File: src/rtl/ultrasonic_echo_emulator_if.sv
// Trigger/echo bus between a ranging controller (master) and the echo emulator (slave).
interface ultrasonic_echo_emulator_if;
  logic        trigger;
  logic [8:0]  distance_cm;
  logic        echo;
  logic        busy;
  logic        trig_err;
  logic [15:0] meas_count;

  modport master (
    output trigger, distance_cm,
    input  echo, busy, trig_err, meas_count
  );

  modport slave (
    input  trigger, distance_cm,
    output echo, busy, trig_err, meas_count
  );
endinterface

File: src/rtl/ultrasonic_echo_emulator.sv
// HC-SR04-style responder: validates a trigger pulse, waits a launch delay, then emits an echo
// whose width encodes distance_cm. Define US_ECHO_JITTER_EN to add 0..63 cycles of LFSR jitter.
module ultrasonic_echo_emulator #(
  parameter int unsigned CYCLES_PER_CM = 2900,
  parameter int unsigned MIN_TRIG_CYC  = 500,
  parameter int unsigned LAUNCH_DLY    = 10000,
  parameter int unsigned MAX_CM        = 400,
  parameter int unsigned TIMEOUT_CYC   = 1900000,
  parameter int unsigned HOLDOFF_CYC   = 500000
) (
  input logic clk,
  input logic reset,
  ultrasonic_echo_emulator_if.slave bus
);

  localparam logic [20:0] MIN_L    = 21'(MIN_TRIG_CYC);
  localparam logic [20:0] MAX_L    = 21'(MAX_CM);
  localparam logic [20:0] LD_LAST  = 21'(LAUNCH_DLY - 1);
  localparam logic [20:0] CPC_LAST = 21'(CYCLES_PER_CM - 1);
  localparam logic [20:0] TO_LAST  = 21'(TIMEOUT_CYC - 1);
  localparam logic [20:0] HO_LAST  = 21'(HOLDOFF_CYC - 1);

  typedef enum logic [2:0] {IDLE, TRIG, DELAY, ECHO, HOLDOFF} state_t;

  state_t      r_state, w_next;
  logic [1:0]  r_sync;
  logic        r_trig_prev;
  logic [20:0] r_trig_cnt;
  logic [20:0] r_cnt;
  logic [8:0]  r_dist;
  logic [8:0]  r_cm;
  logic        r_to;
  logic [5:0]  r_tail;
  logic        r_main_done;
  logic        r_trig_err;
  logic [15:0] r_meas;
  logic        w_err_pulse;
  logic        w_trig_s, w_rise, w_in_range, w_main_last, w_echo_last;
  logic [5:0]  w_jitter;

  assign w_trig_s   = r_sync[1];
  assign w_rise     = w_trig_s & ~r_trig_prev;
  assign w_in_range = (r_dist != 9'd0) && (21'(r_dist) <= MAX_L);

  // Main phase is either cm x sub-cm counting or a flat timeout; the jitter tail follows it.
  assign w_main_last = r_to ? (r_cnt == TO_LAST) : ((r_cnt == CPC_LAST) && (r_cm == 9'd1));
  assign w_echo_last = r_main_done ? (r_tail == 6'd1) : (w_main_last && (r_tail == 6'd0));

`ifdef US_ECHO_JITTER_EN
  logic [15:0] r_lfsr;

  always_ff @(posedge clk) begin
    if (!reset) r_lfsr <= 16'hACE1;
    else        r_lfsr <= {1'b0, r_lfsr[15:1]} ^ (r_lfsr[0] ? 16'hB400 : 16'h0000);
  end

  assign w_jitter = r_lfsr[5:0];
`else
  assign w_jitter = 6'd0;
`endif

  always_ff @(posedge clk) begin
    if (!reset) r_state <= IDLE;
    else        r_state <= w_next;
  end

  always_comb begin
    w_next      = r_state;
    w_err_pulse = 1'b0;
    case (r_state)
      IDLE:    if (w_rise) w_next = TRIG;
      TRIG: begin
        if (!w_trig_s) begin
          if (r_trig_cnt >= MIN_L) begin
            w_next = DELAY;
          end else begin
            w_next      = IDLE;
            w_err_pulse = 1'b1;
          end
        end
      end
      DELAY:   if (r_cnt == LD_LAST) w_next = ECHO;
      ECHO:    if (w_echo_last) w_next = HOLDOFF;
      HOLDOFF: if (r_cnt == HO_LAST) w_next = IDLE;
      default: w_next = IDLE;
    endcase
  end

  always_ff @(posedge clk) begin
    if (!reset) begin
      r_sync      <= 2'b00;
      r_trig_prev <= 1'b0;
      r_trig_cnt  <= '0;
      r_cnt       <= '0;
      r_dist      <= '0;
      r_cm        <= '0;
      r_to        <= 1'b0;
      r_tail      <= '0;
      r_main_done <= 1'b0;
      r_trig_err  <= 1'b0;
      r_meas      <= '0;
    end else begin
      r_sync      <= {r_sync[0], bus.trigger};
      r_trig_prev <= w_trig_s;
      r_trig_err  <= w_err_pulse;
      case (r_state)
        IDLE: begin
          // The rising cycle already counts as one cycle of trigger-high time.
          if (w_rise) begin
            r_trig_cnt <= 21'd1;
            r_dist     <= bus.distance_cm;
          end
        end
        TRIG: begin
          r_cnt <= '0;
          if (w_trig_s && (r_trig_cnt < MIN_L)) r_trig_cnt <= r_trig_cnt + 21'd1;
        end
        DELAY: begin
          if (r_cnt == LD_LAST) begin
            r_cnt       <= '0;
            r_cm        <= r_dist;
            r_to        <= ~w_in_range;
            r_tail      <= w_jitter;
            r_main_done <= 1'b0;
          end else begin
            r_cnt <= r_cnt + 21'd1;
          end
        end
        ECHO: begin
          if (w_echo_last) begin
            r_cnt  <= '0;
            r_meas <= r_meas + 16'd1;
          end else if (r_main_done) begin
            r_tail <= r_tail - 6'd1;
          end else if (w_main_last) begin
            r_main_done <= 1'b1;
          end else if (!r_to && (r_cnt == CPC_LAST)) begin
            r_cnt <= '0;
            r_cm  <= r_cm - 9'd1;
          end else begin
            r_cnt <= r_cnt + 21'd1;
          end
        end
        HOLDOFF: r_cnt <= r_cnt + 21'd1;
        default: r_cnt <= '0;
      endcase
    end
  end

  assign bus.echo       = (r_state == ECHO);
  assign bus.busy       = (r_state != IDLE);
  assign bus.trig_err   = r_trig_err;
  assign bus.meas_count = r_meas;

endmodule

File: src/flat_wrapper.sv
// flat-port wrapper written by rule: the top's interface ports become plain ports
module ultrasonic_echo_emulator_flat 
#(
  parameter int unsigned CYCLES_PER_CM = 2900,
  parameter int unsigned MIN_TRIG_CYC  = 500,
  parameter int unsigned LAUNCH_DLY    = 10000,
  parameter int unsigned MAX_CM        = 400,
  parameter int unsigned TIMEOUT_CYC   = 1900000,
  parameter int unsigned HOLDOFF_CYC   = 500000
)
  (clk, reset, bus_trigger, bus_distance_cm, bus_echo, bus_busy, bus_trig_err, bus_meas_count);
  ultrasonic_echo_emulator_if bus_i ();
  input logic clk;
  input logic reset;
  input wire logic [$bits(bus_i.trigger)-1:0] bus_trigger;
  input wire logic [$bits(bus_i.distance_cm)-1:0] bus_distance_cm;
  output wire logic [$bits(bus_i.echo)-1:0] bus_echo;
  output wire logic [$bits(bus_i.busy)-1:0] bus_busy;
  output wire logic [$bits(bus_i.trig_err)-1:0] bus_trig_err;
  output wire logic [$bits(bus_i.meas_count)-1:0] bus_meas_count;
  assign bus_i.trigger = bus_trigger;
  assign bus_i.distance_cm = bus_distance_cm;
  assign bus_echo = bus_i.echo;
  assign bus_busy = bus_i.busy;
  assign bus_trig_err = bus_i.trig_err;
  assign bus_meas_count = bus_i.meas_count;
  ultrasonic_echo_emulator #(.CYCLES_PER_CM(CYCLES_PER_CM), .MIN_TRIG_CYC(MIN_TRIG_CYC), .LAUNCH_DLY(LAUNCH_DLY), .MAX_CM(MAX_CM), .TIMEOUT_CYC(TIMEOUT_CYC), .HOLDOFF_CYC(HOLDOFF_CYC)) u_core (.clk(clk), .reset(reset), .bus(bus_i));
endmodule
File: config.mk
export PLATFORM = asap7
export DESIGN_NAME = ultrasonic_echo_emulator_flat
export DESIGN_NICKNAME = d
export VERILOG_FILES = /design/src/rtl/ultrasonic_echo_emulator_if.sv /design/src/rtl/ultrasonic_echo_emulator.sv /design/src/flat_wrapper.sv
export SDC_FILE = /design/constraint.sdc
export NUM_CORES = 1
export LEC_CHECK = 0
export CORE_MARGIN = 3
export CORE_UTILIZATION = 55
export CORNER = BC
export CTS_BUF_LIST = BUFx4_ASAP7_75t_R BUFx8_ASAP7_75t_R
export CTS_CLUSTER_DIAMETER = 15
export DETAILED_ROUTE_END_ITERATION = 12
export DONT_BUFFER_PORTS = 1
export PLACE_DENSITY = 0.71
export SLEW_MARGIN = 20
export SYNTH_ARGS = -nofsm -noshare
export SYNTH_HDL_FRONTEND = slang
export SYNTH_SLANG_ARGS = --single-unit
File: constraint.sdc
# times in ps, capacitances in fF
create_clock -name clk -period 365 [get_ports clk]
set_input_delay 109.5 -clock clk [delete_from_list [all_inputs] [get_ports clk]]
set_output_delay 109.5 -clock clk [all_outputs]
set_load 1 [all_outputs]
File: asap7_excerpts/config.mk
# From asap7/config.mk (excerpt)
# A value set with ?= is a default, which the design's own settings replace.
export DONT_USE_CELLS          = *x1p*_ASAP7* *xp*_ASAP7*
export DONT_USE_CELLS          += SDF* ICG*
export MIN_ROUTING_LAYER       ?= M2
export MIN_CLK_ROUTING_LAYER   ?= M4
export MAX_ROUTING_LAYER       ?= M7
File: asap7_excerpts/tech.lef
# From asap7/lef/asap7_tech_1x_201209.lef (excerpt)
LAYER M2
  TYPE ROUTING ;
  DIRECTION HORIZONTAL ;
  WIDTH 0.018 ;
  PITCH 0.045 0.036 ;
END M2
LAYER M3
  TYPE ROUTING ;
  DIRECTION VERTICAL ;
  PITCH 0.036 ;
  WIDTH 0.018 ;
END M3
LAYER M4
  TYPE ROUTING ;
  DIRECTION HORIZONTAL ;
  PITCH 0.048 ;
  WIDTH 0.024 ;
END M4
LAYER M5
  TYPE ROUTING ;
  DIRECTION VERTICAL ;
  PITCH 0.048 ;
  WIDTH 0.024 ;
END M5
LAYER M6
  TYPE ROUTING ;
  DIRECTION HORIZONTAL ;
  PITCH 0.064 ;
  WIDTH 0.032 ;
END M6
LAYER M7
  TYPE ROUTING ;
  DIRECTION VERTICAL ;
  PITCH 0.064 ;
  WIDTH 0.032 ;
  TYPE ROUTING ;
  DIRECTION VERTICAL ;
END M7
# From asap7/lef/asap7sc7p5t_28_R_1x_220121a.lef (excerpt)
SITE asap7sc7p5t
  CLASS CORE ;
  SIZE 0.054 BY 0.270 ;
END asap7sc7p5t
File: asap7_excerpts/setRC.tcl
# From asap7/setRC.tcl (excerpt)
# kohm/um and fF/um, for estimates until the routed wires are extracted.
set_layer_rc -layer M2 -resistance 4.62311E-02 -capacitance 1.84542E-01
set_layer_rc -layer M3 -resistance 3.63251E-02 -capacitance 1.53955E-01
set_layer_rc -layer M4 -resistance 2.03083E-02 -capacitance 1.89434E-01
set_layer_rc -layer M5 -resistance 1.93005E-02 -capacitance 1.71593E-01
set_layer_rc -layer M6 -resistance 1.18619E-02 -capacitance 1.76146E-01
set_layer_rc -layer M7 -resistance 1.25311E-02 -capacitance 1.47030E-01
set_wire_rc -signal -resistance 3.23151E-02 -capacitance 1.73323E-01
set_wire_rc -clock -resistance 5.13971E-02 -capacitance 1.44549E-01
File: asap7_excerpts/cells.lib
/* Parts of the Liberty data used for synthesis and timing (excerpt, values as in the source).
   Cells: for some kinds of gate, the type with the most instances after synthesis of the first run.
   It also covers part of the worst setup path after synthesis of the first run. Some of that path's
   arcs have their delay table, in full. Of an arc's conditions, only those that set its delay on
   the path are kept. All files have the units and conditions of the first. Other cells, attributes
   and tables are omitted. */
/* asap7/lib/NLDM/asap7sc7p5t_INVBUF_RVT_FF_nldm_220122.lib.gz */
library (asap7sc7p5t_INVBUF_RVT_FF_nldm_211120) {
  delay_model : table_lookup;
  capacitive_load_unit (1,ff);
  leakage_power_unit : "1pW";
  time_unit : "1ps";
  voltage_unit : "1V";
  nom_temperature : 0;
  nom_voltage : 0.77;
  operating_conditions (PVT_0P77V_0C) {
    process : 1;
    temperature : 0;
    voltage : 0.77;
  }
  lu_table_template (delay_template_7x7_x1) {
    variable_1 : input_net_transition;
    variable_2 : total_output_net_capacitance;
  }
  cell (BUFx6f_ASAP7_75t_R) {
    area : 0.1458;
    pin (Y) {
      direction : output;
      function : "A";
      timing () {
        related_pin : "A";
        timing_sense : positive_unate;
        timing_type : combinational;
        cell_fall (delay_template_7x7_x1) {
          index_1 ("5, 10, 20, 40, 80, 160, 320");
          index_2 ("2.88, 5.76, 11.52, 23.04, 46.08, 92.16, 184.32");
          values ( \
            "11.6621, 13.293, 16.0337, 20.8956, 30.1405, 48.369, 84.7359", \
            "13.3651, 14.9841, 17.745, 22.5971, 31.841, 50.0699, 86.4332", \
            "16.4406, 18.0847, 20.795, 25.6444, 34.9128, 53.1437, 89.5148", \
            "20.8547, 22.59, 25.426, 30.38, 39.6808, 57.9089, 94.2168", \
            "27.0463, 28.9333, 31.9833, 37.1106, 46.4456, 64.7215, 101.006", \
            "35.7222, 37.8226, 41.1084, 46.4533, 55.8543, 74.0139, 110.301", \
            "48.2373, 50.5824, 54.2681, 60.1279, 69.7688, 87.9994, 124.265" \
          );
        }
      }
    }
    pin (A) {
      direction : input;
      capacitance : 1.33316;
    }
  }
  cell (INVx1_ASAP7_75t_R) {
    area : 0.04374;
    leakage_power () {
      value : 32.6162;
    }
    pin (Y) {
      direction : output;
      function : "!A";
    }
    pin (A) {
      direction : input;
      capacitance : 0.683716;
    }
  }
}
/* asap7/lib/NLDM/asap7sc7p5t_OA_RVT_FF_nldm_211120.lib.gz */
library (asap7sc7p5t_OA_RVT_FF_nldm_211120) {
  lu_table_template (delay_template_7x7_x1) {
    variable_1 : input_net_transition;
    variable_2 : total_output_net_capacitance;
  }
  cell (OA211x2_ASAP7_75t_R) {
    area : 0.11664;
    leakage_power () {
      value : 109.87;
    }
    pin (Y) {
      direction : output;
      function : "(A1 * B * C) + (A2 * B * C)";
      timing () {
        related_pin : "B";
        timing_sense : positive_unate;
        timing_type : combinational;
        when : "(A1 * !A2 * C)";
        cell_rise (delay_template_7x7_x1) {
          index_1 ("5, 10, 20, 40, 80, 160, 320");
          index_2 ("1.44, 2.88, 5.76, 11.52, 23.04, 46.08, 92.16");
          values ( \
            "19.9853, 22.859, 27.6357, 35.9594, 51.4934, 81.8854, 142.439", \
            "21.0047, 23.8775, 28.6563, 36.9866, 52.5196, 82.9174, 143.468", \
            "23.1398, 26.0131, 30.7879, 39.1017, 54.6335, 85.0333, 145.587", \
            "26.4805, 29.3783, 34.2161, 42.6223, 58.17, 88.5883, 149.136", \
            "31.1731, 34.1676, 39.0616, 47.5133, 63.1819, 93.7542, 154.264", \
            "36.3598, 39.571, 44.6272, 53.0895, 68.7343, 99.3143, 159.993", \
            "40.5788, 44.1709, 49.7275, 58.5501, 74.2858, 104.497, 165.414" \
          );
        }
      }
    }
    pin (A1) {
      direction : input;
      capacitance : 0.541166;
    }
    pin (A2) {
      direction : input;
      capacitance : 0.570419;
    }
    pin (B) {
      direction : input;
      capacitance : 0.437017;
    }
    pin (C) {
      direction : input;
      capacitance : 0.447261;
    }
  }
}
/* asap7/lib/NLDM/asap7sc7p5t_SIMPLE_RVT_FF_nldm_211120.lib.gz */
library (asap7sc7p5t_SIMPLE_RVT_FF_nldm_250407) {
  cell (OR3x1_ASAP7_75t_R) {
    area : 0.08748;
    cell_leakage_power : 72.8067;
    leakage_power () {
      value : 72.8067;
    }
    pin (Y) {
      direction : output;
      function : "(A) + (B) + (C)";
    }
    pin (A) {
      direction : input;
      capacitance : 0.653695;
    }
    pin (B) {
      direction : input;
      capacitance : 0.613187;
    }
    pin (C) {
      direction : input;
      capacitance : 0.646268;
    }
  }
}
/* asap7/lib/NLDM/asap7sc7p5t_SEQ_RVT_FF_nldm_220123.lib */
library (asap7sc7p5t_SEQ_RVT_FF_nldm_220123) {
  cell (DFFHQNx1_ASAP7_75t_R) {
    area : 0.2916;
    leakage_power () {
      value : 150.698;
    }
    pin (QN) {
      direction : output;
      function : "IQN";
    }
    pin (CLK) {
      direction : input;
      capacitance : 0.52201;
    }
    pin (D) {
      direction : input;
      capacitance : 0.62135;
    }
    ff (IQN,IQNN) {
      clocked_on : "CLK";
      next_state : "!D";
    }
  }
}
-- Word-level counts from Yosys, hierarchy flattened
Cells that the tools add are included.
W data, S select, Z words.
- logic and storage cells: 105
- memory bits (writable): 0
- output and inout port bits: 19
- bits in latches: 0
- bits in read-only memories: 0
- register bits after elaboration: 91
- memories kept: 0
- $mul: 0
- $lt $le $gt $ge: 3
- muxes and demuxes: 34
- add/sub/neg operators: 5
- div/mod/pow operators: 0
- reductions and logical operators: 22
- shift-type cells: 0
- bitwise operators: 6
- equality and inequality tests: 23
- operators by type and width (operator ; count):
    $mux W21 ; 7
    $pmux W21 S4 ; 1
    $mux W9 ; 5
    $add A21 B1 Y21 const B ; 2
    $pmux W21 S2 ; 1
    $eq A21 B12 Y1 const B ; 1
    $eq A21 B14 Y1 const B ; 1
    $eq A21 B19 Y1 const B ; 1
    $eq A21 B21 Y1 const B ; 1
    $ge A21 B9 Y1 const B ; 1
    $lt A21 B9 Y1 const B ; 1
    $mux W6 ; 3
    $pmux W9 S2 ; 1
    $add A16 B1 Y16 const B ; 1
    $mux W3 ; 5
    $pmux W3 S5 ; 1
    $ne A2 B1 Y1 const B ; 7
    $pmux W6 S2 ; 1
    $eq A9 B1 Y1 const B ; 1
    $le A9 B9 Y1 const B ; 1
    $reduce_and A3 Y1 ; 3
    $reduce_bool A9 Y1 ; 1
    $sub A9 B1 Y9 const B ; 1
    $ne A2 B2 Y1 const B ; 4
    other kinds (22) ; 41

-- Logic depth before layout (Yosys ltp)
Gate-level depths: netlist of the first run.
- depth after elaboration: 7
- mapped depth: 10
- gate-level depth less buffers: 7

-- Worst setup path before layout of the first run
Ideal clock, no wire load.
- path kind: register -> register
- start point: reg u_core.r_cnt[3]
- end point: reg u_core.r_cnt[17]
- data arrival time: 264.2 ps
- setup slack: 85.6 ps
- cell stages (with the launch flop): 10
- period minus slack after synthesis: 279.4 ps
- cell sequence: DFFHQNx1 OR4x1 OR3x1 OR5x1 BUFx3 OR2x2 BUFx6f OR5x1 OAI21x1 OA211x2
- cells in the longest elaborated chain, start to end: 7
- elaborated cells on any way between the ends: 18
- those cells by class: 1 x add/sub; 5 x eq/ne; 8 x mux; 4 x reduce/logical
- ends and longest elaborated chain (element ; RTL line ; text):
    from (decl) ; ultrasonic_echo_emulator.sv:29 ; logic [20:0] r_cnt;
    from (signal assigned) ; ultrasonic_echo_emulator.sv:126 ; r_cnt <= r_cnt + 21'd1;
    from (signal assigned) ; ultrasonic_echo_emulator.sv:141 ; r_cnt <= r_cnt + 21'd1;
    from (signal assigned) ; ultrasonic_echo_emulator.sv:144 ; HOLDOFF: r_cnt <= r_cnt + 21'd1;
    parallel branches: the longest is 7 deep, another holds $add A21 B1 Y21 ; -- ;
Parallel ways; which one is timed is not known. The select of a mux whose other input is x is not followed.
A chain may end at the register's enable or synchronous reset.

-- Worst setup path after layout of the first run
- start point: reg u_core.r_state[2]
- end point: out bus_echo
- cells in the longest elaborated chain, start to end: 1
- ends and longest elaborated chain (element ; RTL line ; text):
    from (decl) ; ultrasonic_echo_emulator.sv:25 ; state_t r_state, w_next;
    from (signal assigned) ; ultrasonic_echo_emulator.sv:64 ; else r_state <= w_next;
    $eq A3 B2 Y1 ; ultrasonic_echo_emulator.sv:150 ; assign bus.echo = (r_state == ECHO);
    to (decl) ; flat_wrapper.sv:17 ; output wire logic [$bits(bus_i.echo)-1:0] bus_echo;
Every way passes these cells.

-- Use of the excerpt's cells after synthesis of the first run
- cells by type (library cell ; count ; area of all instances (um^2)):
    DFFHQNx1 ; 91 ; 26.536
    INVx1 ; 43 ; 1.881
    OA211x2 ; 38 ; 4.432
    OR3x1 ; 35 ; 3.062
    BUFx6f ; 4 ; 0.583
    other types (26) ; 293 ; 29.904
    total ; 504 ; 66.397

-- Worst setup path after synthesis of the first run, arc by arc
Ideal clock, no wire load.
- path kind: register -> register
- launch clock arrival: 0.0 ps
- arcs (library cell ; timing arc ; edge in and out ; input slew (ps) ; load capacitance (fF) ; arc delay (ps) ; arrival at the output (ps)):
    DFFHQNx1 ; CLK -> QN ; rise -> fall ; 0.0 ; 4.45 ; 44.9 ; 44.9
    OR4x1 ; D -> Y ; fall -> fall ; 32.1 ; 2.93 ; 37.0 ; 81.9
    OR3x1 ; C -> Y ; fall -> fall ; 21.3 ; 4.06 ; 32.4 ; 114.2
    OR5x1 ; E -> Y ; fall -> fall ; 25.0 ; 0.69 ; 34.3 ; 148.5
    BUFx3 ; A -> Y ; fall -> fall ; 11.5 ; 5.26 ; 18.1 ; 166.6
    OR2x2 ; B -> Y ; fall -> fall ; 12.0 ; 1.33 ; 18.1 ; 184.8
    BUFx6f ; A -> Y ; fall -> fall ; 7.9 ; 5.22 ; 14.0 ; 198.7
    OR5x1 ; E -> Y ; fall -> fall ; 7.8 ; 1.65 ; 35.9 ; 234.6
    OAI21x1 ; A2 -> Y ; fall -> rise ; 16.6 ; 0.44 ; 9.2 ; 243.8
    OA211x2 ; B -> Y ; rise -> rise ; 14.6 ; 0.62 ; 20.4 ; 264.2
- data arrival time: 264.2 ps
- required time: 349.8 ps
- setup slack: 85.6 ps

==> reports/qor.csv, run 1 <==
metric;value;unit
start_util;57.5;%
seqCellArea;26.5;sq um
antenna_cells;0;
tns;0;ps
m3_usage;8.61;%
grt_pass1_vias;3790;
grt_pass1_wl;1.74;mm
root_buffer;BUFx4;
reg2reg_to;u_core.r_cnt[20];
hold_viol;0;
final-instance-count-excl-fill;567;
fillers;615;
maxCapViolations;0;
reg2reg_depth;8;
syn_area;66.4;sq um
core.rowCount;39;
placed_cells;551;
rsz0062_at_grt;false;
cpMostUsedCell;INVx1;
wirelength;1.08;mm
io_buffers;0;
top_usage_layer;M2;
die_w;17.0;microns
max_stage_delay;54;ps
worstSetupStartpointType;flip-flop;
cp_top_family;buffers and inverters;
area_delta_synth_final;1.82;%
core_area;115;sq um
cp-startpoint;u_core.r_state[2];
worst_slack;45.5;ps
cts.path.max_buffers;2;
r2r-start;u_core.r_cnt[0];
cts_tree;done;
ys_ff_latch;91;
post-cts-setup-buffers;0;
viasPerCell;7.43;
grt_util_m4;2.66;%
nets;496;
clkLatencyLatePin;50;ps
grt_max_degree;56;
rrSetupSlack;70;ps
multi_input_area;35.0;sq um
setup_viol;0;
finClkSkew;3.68;ps
fmax;3130;MHz
numCtsBuffers;9;
dp_slack;72.0;ps
place_area;66.1;sq um
drtIter0Drc;94;
yosysWarnings;1;
vdd_drop_max;5.15;mV
drive_above_1_share;24.5;%
cts_hold_buf;0;
crit_path_top_delay_cell;DFFHQNx1;
synth.distinct_cells;31;
hp-class;reg -> reg;
run_status;completed;
arrival;210;ps
vias;4214;
netlist_instances;504;
first_pass_iters;4;
syn-mean-instance-area;0.132;sq um
utilization;58.6;%
slew_violations;0;
grt_use_total;4.56;%
io_pins;31;
leakage;41.8;nW
htree_num_levels;3;
dieArea;289;sq um
ant_nets;0;
crit_fanout;12;
cp.depth;4;
min_period;319;ps
p_per_area;9500;nW/um^2
m2_usage;9.91;%
worst_slew_pin_slew;126;ps
path_cells;INVx1 > OR3x1 > INVx1 > BUFx3;
worst-endpoint-required;256;ps
dieHeight;17.0;microns
crit_type;reg -> out;
drt-wirelength-per-cell;1.91;microns
place.gp.congestion;0.532;
end_kind;output pin;
period_share;87.5;%
post_cts_resized;0;
max_slew_margin;60.5;%
yosysSeqAreaShare;40.0;%
clock-sinks;91;
cts.clk_slew.worst_paths;21;ps
syn_nets;516;
worstPathBufferInverterCount;3;
crit_path_end;bus_echo;
drcViolationCount;0;
gr-total-overflow;0;
dpl.hpwl;782;microns
final_cell_area;67.6;sq um
[cell usage after synthesis (all sizes together)]
cell type | n | area, sq um
DFFHQN | 91 | 26.5
BUF | 35 | 2.93
OAI22 | 1 | 0.146
AO21 | 12 | 1.05
XNOR2 | 14 | 2.25
AOI21 | 15 | 1.75
AND2 | 14 | 1.22
OR5 | 12 | 1.40
AND3 | 30 | 2.62
AO32 | 4 | 0.467
OAI21 | 34 | 3.97
OR3 | 35 | 3.06
NOR2 | 18 | 1.57
INV | 44 | 1.95
AO22 | 1 | 0.131
NAND2 | 31 | 2.77
AND5 | 3 | 0.350
OR4 | 20 | 2.04
OR2 | 14 | 1.22
OA31 | 3 | 0.656
NAND3 | 3 | 0.481
OA33 | 1 | 0.146
AOI211 | 1 | 0.175
OA21 | 14 | 1.43
OA211 | 38 | 4.43
AND4 | 16 | 1.63
[report_power, final]
group / internal [W] / total, W / switching [W]
clock network: 0.0000753 / 0.000210 / 0.000135
registers: 0.000380 / 0.000387 / 0.00000719
logic: 0.0000179 / 0.0000448 / 0.0000269
total: 0.000473 / 0.000642 / 0.000169
[cells in the final DEF (no fill, tap or decap), drive strengths merged]
cell    count
OAI21      34
AOI211      1
OR5        12
XNOR2      14
AO21       12
OA211      38
AND5        3
AND2       14
OR3        35
INV        50
NAND3       3
AOI21      15
BUF        14
AO22        1
OA31        3
NOR2       18
OA21       14
DFFHQN     91
AND4       16
OA33        1
OR4        20
AO32        4
AND3       30
NAND2      31
OAI22       1
OR2        14
[cell families (layout without fill, tap and decap cells)]
logic type | after synthesis | in the layout | synth area share [%]
xor+xnor | 14 | 14 | 3.38
flops | 91 | 91 | 40.0
simple gates | 196 | 196 | 27.7
compound gates | 124 | 124 | 21.6
buf+inv | 79 | 64 | 7.36
[state kept, by name, summed over array words and instances, names as in the netlist]
register	flops
u_core.r_to	1
u_core.r_cm	9
u_core.bus.trig_err	1
u_core.bus.meas_count	16
u_core.r_trig_prev	1
u_core.r_tail	6
u_core.r_main_done	1
u_core.r_dist	9
u_core.r_cnt	21
u_core.r_sync	2
u_core.r_trig_cnt	21
u_core.r_state	3
[final cells by class]
type	count	share of cell area (%)
inverters	44	2.89
flip-flops and latches	91	39.2
well taps	78	3.36
repair buffers	4	0.518
multi-input cells	334	51.7
clock inverters	6	0.733
clock buffers	10	1.51
[worst min path at each step]
stage	from	slack (ps)	to	depth (start not counted)
2_1_floorplan	u_core.r_sync[0]	33	u_core.r_sync[1]	1
3_3_place_gp	u_core.r_sync[0]	33	u_core.r_sync[1]	1
3_5_place_dp	u_core.r_sync[0]	33	u_core.r_sync[1]	1
4_1_cts	u_core.r_sync[0]	33	u_core.r_sync[1]	1
5_1_grt	u_core.r_sync[0]	34	u_core.r_sync[1]	1
6_report	u_core.r_sync[0]	33	u_core.r_sync[1]	1
[per-stage QoR]
stage	total power, W	hold WS, ps
global placement	0.000447	32.9
global route	0.000658	34.3
CTS	0.000647	33.5
finish	0.000642	33.1
floorplan	0.000455	32.7
detailed placement	0.000448	33.3
[metal layers]
layer	wire length (microns)	share of wire, %
M3	520	48
M6	0	0
M2	440	41
M5	22	2.0
M7	0	0
M4	100	9.2
(Power assumes the default switching activity.)
==> run 2: changes to the inputs <==
CORE_UTILIZATION = 25   (was 55)
PLACE_DENSITY = 0.39   (was 0.71)
==> run 2 against run 1 <==
  * Final area rose by 1.7%
  * Critical path depth stayed put
  * Fmax decreased by 3.6%
  * Worst hold slack better by 1.7 ps
  * Register-to-register slack worse by 4 ps
  * Largest power group unchanged
==> reports/qor.csv, run 2 (synthesis results as in run 1) <==
metric;value;unit;change
place.gp.congestion;0.518;;-2.7%
finClkSkew;4.17;ps;+0.492 ps
crit_fanout;11;;-1
drive_above_1_share;24.4;%;-0.15 points
routedLengthm2;553;microns;+26%
hold_ws;34.8;ps;+1.75 ps
slew_violations;0;;unchanged
vdd_drop_max;2.52;mV;-51%
clock-sinks;91;;unchanged
route.m4.wl;87;microns;-13%
root_buffer;BUFx4;;
first_pass_iters;3;;-1
clkLatencyLatePin;50;ps;about the same
io_pins;31;;unchanged
cts.path.max_buffers;2;;unchanged
viasPerCell;7.26;;-2.3%
drcViolationCount;0;;unchanged
vias;4400;;+4.4%
worst-endpoint-required;256;ps;about the same
crit_path_top_delay_cell;DFFHQNx1;;
cts_hold_buf;0;;unchanged
antenna_cells;0;;unchanged
dpl.hpwl;930;microns;+19%
nets;496;;unchanged
setup_viol;0;;unchanged
cpMostUsedCell;INVx1;;
core_area;259;sq um;+120%
final-instance-count-excl-fill;606;;+6.9%
utilization;26.6;%;-32 points
path_cells;INVx1 > OR3x1 > INVx1 > BUFx3;;
placed_cells;591;;+7.3%
run_status;completed;;
crit_type;reg -> out;;
power.total;0.000651;W;+1.4%
fillers;1137;;+85%
arrival;222;ps;+12 ps
top_layer;M5;;
drtIter0Drc;137;;+46%
grt_pass1_vias;3893;;+2.7%
numCtsBuffers;9;;unchanged
die_w;22.3;microns;+31%
io_buffers;0;;unchanged
max_stage_delay;54;ps;about the same
rsz0062_at_grt;false;;
dieHeight;22.3;microns;+31%
period_share;90.8;%;+3.3 points
maxCapViolations;0;;unchanged
wirelength;1.30;mm;+20%
end_kind;output pin;;
grt_use_total;3.09;%;-1.5 points
worst_slew_pin_slew;130;ps;+3.41 ps
ant_nets;0;;unchanged
post_cts_resized;0;;unchanged
start_util;25.6;%;-32 points
layout_commonest_cell;DFFHQNx1;;
mostFrequentLayoutCells;DFFHQNx1 (91), INVx1 (43), OA211x2 (38);;
route.m3.wl;623;microns;+20%
post-cts-setup-buffers;0;;unchanged
min_period;331;ps;+12.0 ps
drt-wirelength-per-cell;2.14;microns;+12%
core.rowCount;59;;+51%
gr-total-overflow;0;;unchanged
cts_tree;done;;
dieArea;497;sq um;+72%
p_per_area;9470;nW/um^2;-0.30%
htree_num_levels;3;;unchanged
grt_max_degree;56;;unchanged
worstSetupStartpointType;flip-flop;;
hp-class;reg -> reg;;
fmax;3020;MHz;-3.6%
tns;0;ps;unchanged
grt_pass1_wl;2.02;mm;+16%
max_slew_margin;59.4;%;-1.1 points
leakage;41.8;nW;about the same
cp_top_family;buffers and inverters;;
area_delta_synth_final;3.58;%;
worstPathBufferInverterCount;3;;unchanged
hold_viol;0;;unchanged
cts.clk_slew.worst_paths;21;ps;about the same
run 2: changes by cell type in the layout (fill, tap and decap cells not counted), sizes merged:
cell and delta:
INV -2, BUF +1
run 2: worst paths after layout:
kind	cells past startpoint	slack [ps]	endpoint	start
setup / recovery	4	34	bus_echo	u_core.r_state[2]
hold / removal	1	35	u_core.r_sync[1]	u_core.r_sync[0]
setup reg to reg	7	65	u_core.r_cnt[14]	u_core.r_cnt[0]
hold reg to reg	1	35	u_core.r_sync[1]	u_core.r_sync[0]
run 2: metrics by stage:
stage          worst slack [ps]  cell area, sq um
2_1_floorplan              85.6              66.4
3_3_place_gp               71.1              67.3
3_5_place_dp               67.9              67.3
4_1_cts                    28.0              68.8
5_1_grt                    22.0              68.8
6_report                   33.5              68.8
run 2: cell type report:
type / count / area (sq um) / share of cell area (%)
clock inverters: 4 / 0.321 / 0.466
clock buffers: 11 / 1.20 / 1.74
repair buffers: 4 / 0.350 / 0.509
well taps: 118 / 3.44 / 5.00
inverters: 44 / 1.95 / 2.84
flip-flops and latches: 91 / 26.5 / 38.6
multi-input cells: 334 / 35.0 / 50.9
run 2: where the power goes:
part	leakage (nW)	internal (W)	total [W]	switching (W)
registers	15.0	0.000380	0.000387	0.00000729
clock network	1.14	0.0000843	0.000218	0.000134
logic	25.7	0.0000179	0.0000454	0.0000274
run 2: per-layer routing:
metal	global-route usage, %	vias to the layer above
M4	1.39	32
M6	0	0
M7	0	-
M1	-	1759
M5	0.894	0
M3	6.05	127
M2	6.71	2482
